--- config.mk ---
export PLATFORM = asap7
export DESIGN_NAME = cnn_score_collector
export DESIGN_NICKNAME = d
export VERILOG_FILES = /design/src/rtl/cnn_score_collector.sv
export SDC_FILE = /design/constraint.sdc
export NUM_CORES = 1
export LEC_CHECK = 0
export ABC_AREA = 1
export BUFFER_PORTS_ARGS = -buffer_cell BUFx2_ASAP7_75t_R
export CORE_MARGIN = 1
export CORE_UTILIZATION = 60
export CORNER = TC
export CTS_BUF_LIST = BUFx16f_ASAP7_75t_R
export CTS_CLUSTER_DIAMETER = 8
export CTS_CLUSTER_SIZE = 16
export DETAILED_ROUTE_END_ITERATION = 8
export GPL_TIMING_DRIVEN = 0
export PLACE_DENSITY = 0.87
export SYNTH_ARGS = -nofsm -noshare
export SYNTH_HDL_FRONTEND = slang
export SYNTH_SLANG_ARGS = --single-unit
--- constraint.sdc ---
# times in ps, capacitances in fF
create_clock -name aclk -period 1070 [get_ports aclk]
set_input_delay 0 -clock aclk [delete_from_list [all_inputs] [get_ports aclk]]
set_output_delay 0 -clock aclk [all_outputs]
set_load 5 [all_outputs]
--- src/rtl/cnn_score_collector.sv ---
// Collects one frame of CNN class scores, tracks a running argmax and replays
// the stored scores over a valid/ready dump channel after the result handshake.
module cnn_score_collector #(
  parameter int NUM_CLASSES = 10,
  parameter int DATA_W      = 16,
  parameter int LBL_W       = 5,
  parameter int ADDR_W      = 32
) (
  input  logic              aclk,
  input  logic              aresetn,
  input  logic              i_start,
  input  logic              i_score_v,
  input  logic [ADDR_W-1:0] i_score_addr,
  input  logic [DATA_W-1:0] i_score_data,
  output logic              o_busy,
  output logic              o_res_v,
  input  logic              i_res_ready,
  output logic [LBL_W-1:0]  o_res_lbl,
  output logic [DATA_W-1:0] o_res_max,
  output logic              o_dump_v,
  input  logic              i_dump_ready,
  output logic [LBL_W-1:0]  o_dump_idx,
  output logic [DATA_W-1:0] o_dump_data,
  output logic              o_frame_done,
  output logic              o_err_oor,
  output logic              o_err_dup
);

  localparam logic [1:0] S_IDLE    = 2'd0;
  localparam logic [1:0] S_COLLECT = 2'd1;
  localparam logic [1:0] S_RESULT  = 2'd2;
  localparam logic [1:0] S_DUMP    = 2'd3;

  localparam int DEPTH = 1 << LBL_W;
  localparam int CNT_W = LBL_W + 1;
  localparam logic [LBL_W-1:0]  LAST_IDX = LBL_W'(NUM_CLASSES - 1);
  localparam logic [CNT_W-1:0]  LAST_CNT = CNT_W'(NUM_CLASSES - 1);
  localparam logic [ADDR_W-1:0] NUM_ADDR = ADDR_W'(NUM_CLASSES);

  logic [1:0]        state;
  logic [DEPTH-1:0]  mask;
  logic [CNT_W-1:0]  count;
  logic [DATA_W-1:0] scores [DEPTH];

  logic [LBL_W-1:0]  slot;
  logic              in_range;
  logic              is_dup;
  logic              accept;
  logic              take_new;

  // The range check uses the full address so high bits can never alias a slot.
  assign slot     = i_score_addr[LBL_W-1:0];
  assign in_range = (i_score_addr < NUM_ADDR);
  assign is_dup   = in_range && mask[slot];
  assign accept   = (state == S_COLLECT) && i_score_v && in_range && !mask[slot];

  // o_res_max/o_res_lbl double as the running argmax; equal scores go to the lower index.
  assign take_new = (count == '0)
                 || ($signed(i_score_data) > $signed(o_res_max))
                 || ((i_score_data == o_res_max) && (slot < o_res_lbl));

  always_ff @(posedge aclk or negedge aresetn) begin
    if (!aresetn) begin
      state        <= S_IDLE;
      mask         <= '0;
      count        <= '0;
      o_busy       <= 1'b0;
      o_res_v      <= 1'b0;
      o_res_lbl    <= '0;
      o_res_max    <= '0;
      o_dump_v     <= 1'b0;
      o_dump_idx   <= '0;
      o_dump_data  <= '0;
      o_frame_done <= 1'b0;
      o_err_oor    <= 1'b0;
      o_err_dup    <= 1'b0;
      for (int i = 0; i < DEPTH; i++) begin
        scores[i] <= '0;
      end
    end else begin
      o_frame_done <= 1'b0;
      case (state)
        S_IDLE: begin
          if (i_start) begin
            state     <= S_COLLECT;
            o_busy    <= 1'b1;
            mask      <= '0;
            count     <= '0;
            o_res_lbl <= '0;
            o_res_max <= '0;
            o_err_oor <= 1'b0;
            o_err_dup <= 1'b0;
          end
        end
        S_COLLECT: begin
          if (i_score_v && !in_range) o_err_oor <= 1'b1;
          if (i_score_v && is_dup)    o_err_dup <= 1'b1;
          if (accept) begin
            scores[slot] <= i_score_data;
            mask[slot]   <= 1'b1;
            count        <= count + 1'b1;
            if (take_new) begin
              o_res_lbl <= slot;
              o_res_max <= i_score_data;
            end
            if (count == LAST_CNT) begin
              state   <= S_RESULT;
              o_res_v <= 1'b1;
            end
          end
        end
        S_RESULT: begin
          if (i_res_ready) begin
            state       <= S_DUMP;
            o_res_v     <= 1'b0;
            o_dump_v    <= 1'b1;
            o_dump_idx  <= '0;
            o_dump_data <= scores[0];
          end
        end
        S_DUMP: begin
          if (i_dump_ready) begin
            if (o_dump_idx == LAST_IDX) begin
              state        <= S_IDLE;
              o_busy       <= 1'b0;
              o_dump_v     <= 1'b0;
              o_frame_done <= 1'b1;
            end else begin
              o_dump_idx  <= o_dump_idx + 1'b1;
              o_dump_data <= scores[o_dump_idx + 1'b1];
            end
          end
        end
        default: state <= S_IDLE;
      endcase
    end
  end

endmodule

==> results_dict.tcl, run 1 <==
set metrics [dict create \
    setup_slack_ps 657.8 \
    place.gp.congestion 0.6532 \
    die_w_um 21.21 \
    drt_iter0_drc 344 \
    p_per_area_nw_per_um2 3102 \
    drt_wl_total_um 5413 \
    antenna-diode-count 0 \
    ant_nets 0 \
    finalHoldViolCount 0 \
    synthDominantCellAreaShare_pct 42.45 \
    fmax_ghz 2.426 \
    slew_headroom_pct 14.15 \
    fin_tns_setup_ps 0 \
    min_period_ps 412.2 \
    max_cap_violations 0 \
    whs_ps 3.224 \
    reg2reg_to "scores[387]$_DFFE_PN0P_" \
    grt_pass1_vias 14820 \
    p_leak_nw 208.9 \
    r2r_cells 12 \
    final_max_slew_viol_count 0 \
    final_cells 2206 \
    irDropWorstVdd_mv 1.557 \
    synthAdderAreaFrac_pct 0.1185 \
    total_power_mw 0.7924 \
    cp.arrival_ps 465 \
    critPathBufInv 6 \
    holdPathStages 6 \
    syn_area_sq_um 221.5 \
    outcome "complete, no violations" \
    grtUsageTotal_pct 14.33 \
    coreArea_sq_um 362.3 \
    io_pins 102 \
    ys_types 44 \
    yosys.area.top_type "DFFASRHQNx1" \
    slowest_stage "DFFASRHQNx1" \
    clk_pin_slew_ps 13 \
    final_layout_size_suffix_gt1_share_pct 24.10 \
    cp-end-kind "flip-flop" \
    yosys_register_bits 248 \
    syn_inst 1650 \
    cts_tree "built" \
    syn_to_final_growth_pct 15.33 \
    timing.rr.start "state[1]$_DFFE_PN0P_" \
    clk_path_buf_depth 3 \
    tightest_slew_ps 274.7 \
    fill_cells 1811 \
    wl_m4_um 942 \
    synth-xor-area-share_pct 1.159 \
    synthTopCellsByArea "DFFASRHQNx1 42%, NAND2x1 8.1%, NOR2x1 6.6%, AO21x1 5.7%, OAI21x1 5.5%" \
    synth_commonest_cells "248 x DFFASRHQNx1, 245 x INVx1, 205 x NAND2x1, 167 x NOR2x1, 145 x AO21x1" \
    startpoint_type "flip-flop" \
    r2r_slack_ps 658 \
    wl_m3_um 2638 \
    chipHeight_um 21.21 \
    max_stage_delay_ps 53 \
    clock-sinks 248 \
    cts_root_buf "BUFx16f" \
    worst_ep_required_time_ps 1122 \
    yosysSeqAreaShare_pct 42.45 \
    cp-startpoint "state[1]$_DFFE_PN0P_" \
    rsz0062_at_grt "no" \
    crit_fanout 10 \
    synth_compound_area_share_pct 24.53 \
    crit_chain "BUFx2 > INVx2 > NOR2x2 > INVx2 > AOI21x1 > NAND3x1 > NOR3x2 > BUFx12f > NAND2x2 > BUFx2 > OA21x2 > BUFx2" \
    async_reset_ff_share_pct 100.0 \
    dp_hpwl_um 3873 \
    routedWlPerCell_um 2.454 \
    clk_latency_ps 75 \
    hold_path_class "input pin to flip-flop" \
    yosysMostFrequentCell "DFFASRHQNx1" \
    skew_ps 7.968 \
    portBuffers 81 \
    syn_avg_cell_area_sq_um 0.1342 \
    fin_crit_sh_pct 38.52 \
    die_area_sq_um 449.9 \
    vias_per_cell 7.561 \
    cts_buffers 21 \
    grt_first_pass_wirelength_um 8217 \
    postCtsSetupBuffers 0 \
    drt-m2-wl_um 1652 \
    row_count 70 \
    final_nets 2112 \
    drt-pass1-iter-count 4 \
    worstSetupPathType "flip-flop to flip-flop" \
    yosysWarnings 1 \
    grt_max_degree 79 \
    ys.flop_type "DFFASRHQNx1" \
    drc 0 \
    post-place-ws_ps 666.1 \
    vias 16680 \
    synth_comb_area_leader "compound AO/OA/AOI/OAI gates" \
    initial_core_util_pct 61.12 \
    setup-violations-final 0 \
    worstHoldEndpoint "o_frame_done$_DFF_PN0_" \
    dpl.cell_count 2121 \
    path_common_cell "BUFx2" \
    synth-simple-area-share_pct 21.83 \
    crit_family "buffers and inverters" \
    hold_start "i_dump_ready" \
    cts_max_level 1 \
    grt_overflow 0 \
]
sequential cells by signal (all words and copies together) (netlist names), 2 cells and up:
signal       flops
scores         160
mask            32
o_dump_data     16
o_res_max       16
count            6
o_dump_idx       5
o_res_lbl        5
state            2
metrics by stage:
| stage | util, % | instance area, sq um |
|---|---|---|
| 6_report | 70.49 | 255.4 |
| 5_1_grt | 70.49 | 255.4 |
| 4_1_cts | 70.49 | 255.4 |
| 3_5_place_dp | 67.25 | 243.7 |
| 3_3_place_gp | 66.86 | 242.2 |
| 2_1_floorplan | - | 232.3 |
how the worst max path moves through the flow:
stage / depth (start not counted) / endpoint
floorplan: 11 / mask[2]$_DFFE_PN0P_
global placement: 1 / o_err_oor$_DFFE_PN0P_
detailed placement: 9 / o_dump_data[4]$_DFFE_PN0P_
CTS: 12 / scores[387]$_DFFE_PN0P_
global route: 12 / scores[387]$_DFFE_PN0P_
finish: 12 / scores[387]$_DFFE_PN0P_
power by group:
group / leakage [nW] / internal (mW) / switching (mW)
Sequential: 40.3 / 0.213 / 0.0125
Clock: 11.8 / 0.139 / 0.111
Combinational: 157 / 0.107 / 0.210
Total: 209 / 0.458 / 0.334
logic make-up (layout without fill, tap and decap cells):
family          count (synthesis)  after routing
simple gates                  517            517
other cells                     1            248
xor+xnor                       16             16
buf+inv                       371            540
flops                         248            248
fa+ha+maj                       2              2
compound gates                495            495
worst register-to-register path, delay by kind of cell, from the launching register on:
family / cells / stage delay [ps]
AOI/OAI and AO/OA: 2 / 46
buffers and inverters: 6 / 174
DFF: 1 / 53
and+or+nand+nor: 4 / 119
cell usage in the layout, fill, tap and decap left out, types with 3 or more instances in the layout:
| master | instances |
|---|---|
| INVx4 | 3 |
| INVx2 | 8 |
| NAND3x1 | 26 |
| NAND2x2 | 7 |
| BUFx2 | 206 |
| AOI21x1 | 27 |
| DFFASRHQNx1 | 248 |
| BUFx16f | 21 |
| BUFx24 | 3 |
| XOR2x2 | 15 |
| AND2x2 | 44 |
| AOI211x1 | 3 |
| OA211x2 | 11 |
| AO21x1 | 145 |
| OR3x1 | 21 |
| NAND2x1 | 205 |
| AO32x1 | 18 |
| NOR3x1 | 3 |
| NOR2x2 | 3 |
| OA22x2 | 9 |
| OAI22x1 | 19 |
| OA21x2 | 108 |
| AND3x1 | 30 |
| AND4x1 | 5 |
| BUFx3 | 20 |
| NOR2x1 | 167 |
| INVx3 | 3 |
| BUFx4f | 4 |
| AO22x1 | 14 |
| TIEHIx1 | 248 |
| INVx1 | 246 |
| BUFx6f | 19 |
| AOI22x1 | 32 |
| OAI21x1 | 105 |
metal layers:
layer | GRT usage, % | part of all wire [%] | vias up
M1 | - | - | 5878
M2 | 34.69 | 31 | 8991
M3 | 28.93 | 49 | 1634
M4 | 3.844 | 17 | 168
M5 | 2.831 | 3.1 | 8
M6 | 0 | 0.17 | 0
M7 | 0 | 0 | -
final cells by class:
class                           count  area (sq um)  area share, %
Buffer                            117         10.60          4.150
Clock buffer                       21         6.736          2.637
Clock inverter                     10         1.079         0.4224
Inverter                          254         11.31          4.430
Multi-Input combinational cell   1030         105.5          41.30
Sequential cell                   248         94.01          36.81
Tap cell                          140         4.082          1.598
Tie cell                          248         10.85          4.247
Timing Repair Buffer              138         11.26          4.407
what timing repair did:
item / in CTS / in global routing
resized for setup: 0 / 0
hold endpoints to repair: 198 / 0
hold buffers: 54 / 0
No activity file was read; power rests on OpenSTA's default activity.
==> inputs of run 2 (changes only) <==
Settings changed: CORE_UTILIZATION 60 to 59, PLACE_DENSITY 0.87 to 0.86.
Clock period 1070 ps to 430 ps, I/O delays scaled along.
==> run 2 against run 1 <==
Global-route usage shrank 0.074 points. Final cell count grew 0.77%. Combinational power grew to 2.5 times the previous value. Routed wire length grew 0.18%. Sequential power grew 150%. Sequential share of layout area shrank 0.24 points. Final area grew 0.65%. Clock skew grew 0.58 ps. Setup slack lost 650 ps. Clock power grew to 2.6 times the previous value. Die area grew 1.5%.
==> results_dict.tcl, run 2 (synthesis results as in run 1) <==
set metrics [dict create \
    r2r_slack_ps 10 \
    mostFrequentLayoutCells "248 x DFFASRHQNx1, 248 x TIEHIx1, 246 x INVx1" \
    slowest_stage "DFFASRHQNx1" \
    final_nets 2124 \
    total_power_mw 2.009 \
    cts_hold_buffers 66 \
    drt-pass1-iter-count 6 \
    timing.rr.start "state[1]$_DFFE_PN0P_" \
    row_count 71 \
    antenna-diode-count 0 \
    max_stage_delay_ps 55 \
    tightest_slew_ps 195.5 \
    postCtsSetupBuffers 0 \
    vias 16770 \
    setup-violations-final 0 \
    grtUsageTotal_pct 14.25 \
    holdPathStages 6 \
    vias_per_cell 7.542 \
    hold_path_class "input pin to flip-flop" \
    multiInputGateArea_sq_um 105.5 \
    grt_first_pass_wirelength_um 8231 \
    syn_to_final_growth_pct 16.08 \
    clk_pin_slew_ps 13 \
    post-place-ws_ps 29.25 \
    grt_pass1_vias 14950 \
    outcome "complete, no violations" \
    dpl.cell_count 2122 \
    p_leak_nw 210.5 \
    largest_register "scores" \
    initial_core_util_pct 59.76 \
    largest_reg_flops 160 \
    drt_wl_total_um 5423 \
    final_cells 2223 \
    utilization_pct 69.37 \
    slew_headroom_pct 38.89 \
    die_w_um 21.37 \
    final_max_slew_viol_count 0 \
    drt_iter0_drc 349 \
    crit_chain "BUFx2 > INVx2 > NOR2x2 > INVx2 > AOI21x1 > NAND3x1 > NOR3x2 > BUFx12f > NAND2x2 > BUFx2 > OA21x2 > BUFx2" \
    place.gp.congestion 0.6505 \
    ant_nets 0 \
    final_layout_size_suffix_gt1_share_pct 24.65 \
    clock-sinks 248 \
    drc 0 \
    cts_tree "built" \
    chipHeight_um 21.37 \
    reg.largest.list "scores x160, mask x32" \
    die_area_sq_um 456.8 \
    routedWlPerCell_um 2.439 \
    irDropWorstVdd_mv 3.916 \
    p_per_area_nw_per_um2 7815 \
    whs_ps 2.891 \
    max_cap_violations 0 \
    clk_latency_ps 75 \
    r2r_cells 12 \
    skew_ps 8.551 \
    crit_fanout 10 \
    fill_cells 1838 \
    worst_ep_required_time_ps 485 \
    min_period_ps 420.4 \
    cp-end-kind "flip-flop" \
    grt_max_degree 98 \
    rsz0062_at_grt "no" \
    regArea_sq_um 94.01 \
    cp.arrival_ps 476 \
    portBuffers 81 \
    io_pins 102 \
    grt_overflow 0 \
    hold_start "i_score_v" \
    setup_slack_ps 9.550 \
    clk_path_buf_depth 3 \
    cts_max_level 1 \
    fmax_ghz 2.378 \
    dp_hpwl_um 3866 \
    cts_root_buf "BUFx16f" \
    worstSetupPathType "flip-flop to flip-flop" \
    coreArea_sq_um 370.6 \
    path_common_cell "BUFx2" \
    fin_crit_sh_pct 97.78 \
    worstHoldEndpoint "o_err_oor$_DFFE_PN0P_" \
    cts_buffers 22 \
    reg2reg_to "scores[391]$_DFFE_PN0P_" \
    finalHoldViolCount 0 \
    startpoint_type "flip-flop" \
]
==> run 2: report_power, final <==
group	leakage, nW	total, mW	switching [mW]	internal, mW
sequential	40.3	0.560	0.0305	0.530
clock	12.7	0.656	0.289	0.367
combinational	157	0.793	0.527	0.266
==> run 2: metrics by stage <==
step | setup TNS [ps] | instance area (sq um)
6_report | 0 | 257.1
5_1_grt | 0 | 257.1
4_1_cts | 0 | 257.1
3_5_place_dp | 0 | 243.3
3_3_place_gp | -3970 | 242.3
2_1_floorplan | 0 | 232.3
==> run 2: routing by layer <==
metal / routed length (um) / track usage (%)
M7: 0 / 0
M6: 3 / 0
M4: 946 / 3.701
M5: 157 / 2.815
M3: 2636 / 28.83
M2: 1678 / 34.57
==> run 2: final cells by class <==
cell class | count | area share [%]
well taps | 142 | 1.611
repair buffers | 149 | 4.588
plain buffers | 117 | 4.123
multi-input cells | 1030 | 41.03
inverters | 254 | 4.401
clock buffers | 22 | 2.745
clock inverters | 13 | 0.7089
tie cells | 248 | 4.220
flip-flops and latches | 248 | 36.57
==> run 2: worst max path at each step <==
stage / startpoint / endpoint / slack, ps / cells after the start
global placement: aresetn / scores[395]$_DFFE_PN0P_ / -32 / 1
floorplan: state[1]$_DFFE_PN0P_ / mask[2]$_DFFE_PN0P_ / 81 / 11
detailed placement: state[1]$_DFFE_PN0P_ / mask[19]$_DFFE_PN0P_ / 29 / 11
CTS: state[1]$_DFFE_PN0P_ / scores[436]$_DFFE_PN0P_ / 21 / 12
global route: state[1]$_DFFE_PN0P_ / scores[387]$_DFFE_PN0P_ / 4 / 12
finish: state[1]$_DFFE_PN0P_ / scores[391]$_DFFE_PN0P_ / 10 / 12
==> run 2: critical path, delay by kind of cell, from the launching register on <==
family | cells | cell delay (ps)
AND/OR/NAND/NOR | 4 | 115
flip-flops | 1 | 55
AO/OA/AOI/OAI | 2 | 45
buffers and inverters | 6 | 170
==> inputs of run 3 (changes only) <==
Settings changed: SETUP_SLACK_MARGIN set to 20.0.
==> run 3 against run 2 <==
Sequential share of layout area is essentially flat. Die area did not move. Clock power about the same. Routed wire length rose by 0.22%. Critical path type unchanged. Final cell count shrank 0.13%. Count of clock-buffer cells in the layout unchanged. Sequential power is essentially flat. Combinational power is essentially flat. Critical endpoint is now scores[399]$_DFFE_PN0P_. Non-clock buffer count fell by 3. Flip-flop and latch count unchanged.
==> results_dict.tcl, run 3 (synthesis results as in run 1) <==
set metrics [dict create \
    busiest_layer "M2" \
    cts_root_buf "BUFx16f" \
    m4_usage_pct 3.701 \
    fmax_ghz 2.448 \
    grt_pass1_vias 14940 \
    slew_headroom_pct 38.50 \
    total_power_mw 2.013 \
    p_leak_nw 210.2 \
    final_max_slew_viol_count 0 \
    vias_per_cell 7.577 \
    row_count 71 \
    routedWlPerCell_um 2.448 \
    p_per_area_nw_per_um2 7834 \
    final_layout_size_suffix_gt1_share_pct 24.59 \
    grt_overflow 0 \
    crit_fanout 10 \
    min_period_ps 408.5 \
    reg2reg_to "scores[399]$_DFFE_PN0P_" \
    cp-end-kind "flip-flop" \
    coreArea_sq_um 370.6 \
    drt-pass1-iter-count 6 \
    clk_latency_ps 76 \
    fin_crit_sh_pct 94.99 \
    largest_register "scores" \
    setup_slack_ps 21.52 \
    drt_iter0_drc 393 \
    initial_core_util_pct 59.76 \
    setup-violations-final 0 \
    syn_to_final_growth_pct 16.02 \
    holdPathStages 6 \
    r2r_cells 12 \
    m3_usage_pct 28.84 \
    post_dp_cell_area_sq_um 243.3 \
    fill_cells 1836 \
    mostFrequentLayoutCells "248 x DFFASRHQNx1, 248 x TIEHIx1, 245 x INVx1" \
    worstSetupPathType "flip-flop to flip-flop" \
    worst_ep_required_time_ps 484 \
    multiInputGateArea_sq_um 105.5 \
    startpoint_type "flip-flop" \
    drt_wl_total_um 5435 \
    vias 16820 \
    ant_nets 0 \
    largest_reg_flops 160 \
    cts_buffers 22 \
    clk_path_buf_depth 3 \
    skew_ps 8.650 \
    outcome "complete, no violations" \
    grt_first_pass_wirelength_um 8226 \
    rsz0062_at_grt "yes" \
    fin_tns_setup_ps 0 \
    die_area_sq_um 456.8 \
    timing.rr.start "state[1]$_DFFE_PN0P_" \
    dp_hpwl_um 3866 \
    fin_area_sq_um 256.9 \
    reg.largest.list "scores x160, mask x32" \
    antenna-diode-count 0 \
    place.gp.congestion 0.6505 \
    tightest_slew_ps 196.8 \
    worstHoldEndpoint "o_err_oor$_DFFE_PN0P_" \
    grtUsageTotal_pct 14.25 \
    io_pins 102 \
    hold_path_class "input pin to flip-flop" \
    postCtsSetupBuffers 0 \
    cts_tree "built" \
    hold_start "i_score_v" \
    m2_usage_pct 34.52 \
    post-place-ws_ps 29.25 \
    grt_max_degree 98 \
    drc 0 \
    irDropWorstVdd_mv 3.934 \
    finalHoldViolCount 0 \
    cts_max_level 1 \
    portBuffers 81 \
    regArea_sq_um 94.01 \
    max_cap_violations 0 \
    cp.arrival_ps 463 \
    final_nets 2121 \
    clk_pin_slew_ps 13 \
    die_w_um 21.37 \
    r2r_slack_ps 22 \
    clock-sinks 248 \
    chipHeight_um 21.37 \
]
run 3: repair_timing:
item                                    CTS  global route
hold buffers                             63             0
endpoints found under the setup margin    0            59
endpoints found under the hold margin   184             0
run 3: stage by stage:
step,std cells,utilization (%),hold WS [ps]
floorplan,1897,-,-21.16
global placement,2120,65.38,29.29
detailed placement,2122,65.65,22.47
CTS,2220,69.31,1.314
global route,2220,69.33,4.272
finish,2220,69.33,1.758
run 3: worst max path at each step:
| stage | start | end | slack, ps | cells after the start |
|---|---|---|---|---|
| 6_report | state[1]$_DFFE_PN0P_ | scores[399]$_DFFE_PN0P_ | 22 | 12 |
| 5_1_grt | state[1]$_DFFE_PN0P_ | scores[399]$_DFFE_PN0P_ | 14 | 12 |
| 4_1_cts | state[1]$_DFFE_PN0P_ | mask[20]$_DFFE_PN0P_ | 27 | 11 |
| 3_5_place_dp | state[1]$_DFFE_PN0P_ | mask[19]$_DFFE_PN0P_ | 29 | 11 |
| 3_3_place_gp | aresetn | scores[395]$_DFFE_PN0P_ | -32 | 1 |
| 2_1_floorplan | state[1]$_DFFE_PN0P_ | mask[2]$_DFFE_PN0P_ | 81 | 11 |
run 3: critical path, cell delays in order, from the launching register on:
cell	delay, ps
DFFASRHQNx1	55
BUFx2	34
INVx2	20
NOR2x2	32
INVx3	26
AOI21x1	15
NAND3x1	29
NOR3x2	30
BUFx12f	29
NAND2x2	25
BUFx3	35
OA21x2	26
BUFx2	17
run 3: layout make-up:
cell class	instances	share of cell area, %
sequential	248	36.59
tap	142	1.612
tie	248	4.222
clock buffer	22	2.747
multi-input combinational	1030	41.06
clock inverter	13	0.7093
buffer	117	4.143
timing repair buffer	146	4.506
inverter	254	4.415
run 3: power breakdown:
part           leakage (nW)  switching [mW]  internal, mW  total (mW)
Combinational           157           0.527         0.268       0.796
Sequential             40.3          0.0305         0.530       0.560
Clock                  12.7           0.290         0.367       0.657
Total                   210           0.848          1.17        2.01
run 3: routing by layer:
metal | up-vias | part of all wire (%) | wire, um
M1 | 5900 | - | -
M2 | 9195 | 31 | 1676
M3 | 1585 | 49 | 2643
M4 | 140 | 18 | 954
M5 | 2 | 2.9 | 160
M6 | 0 | 0.018 | 1
M7 | - | 0 | 0
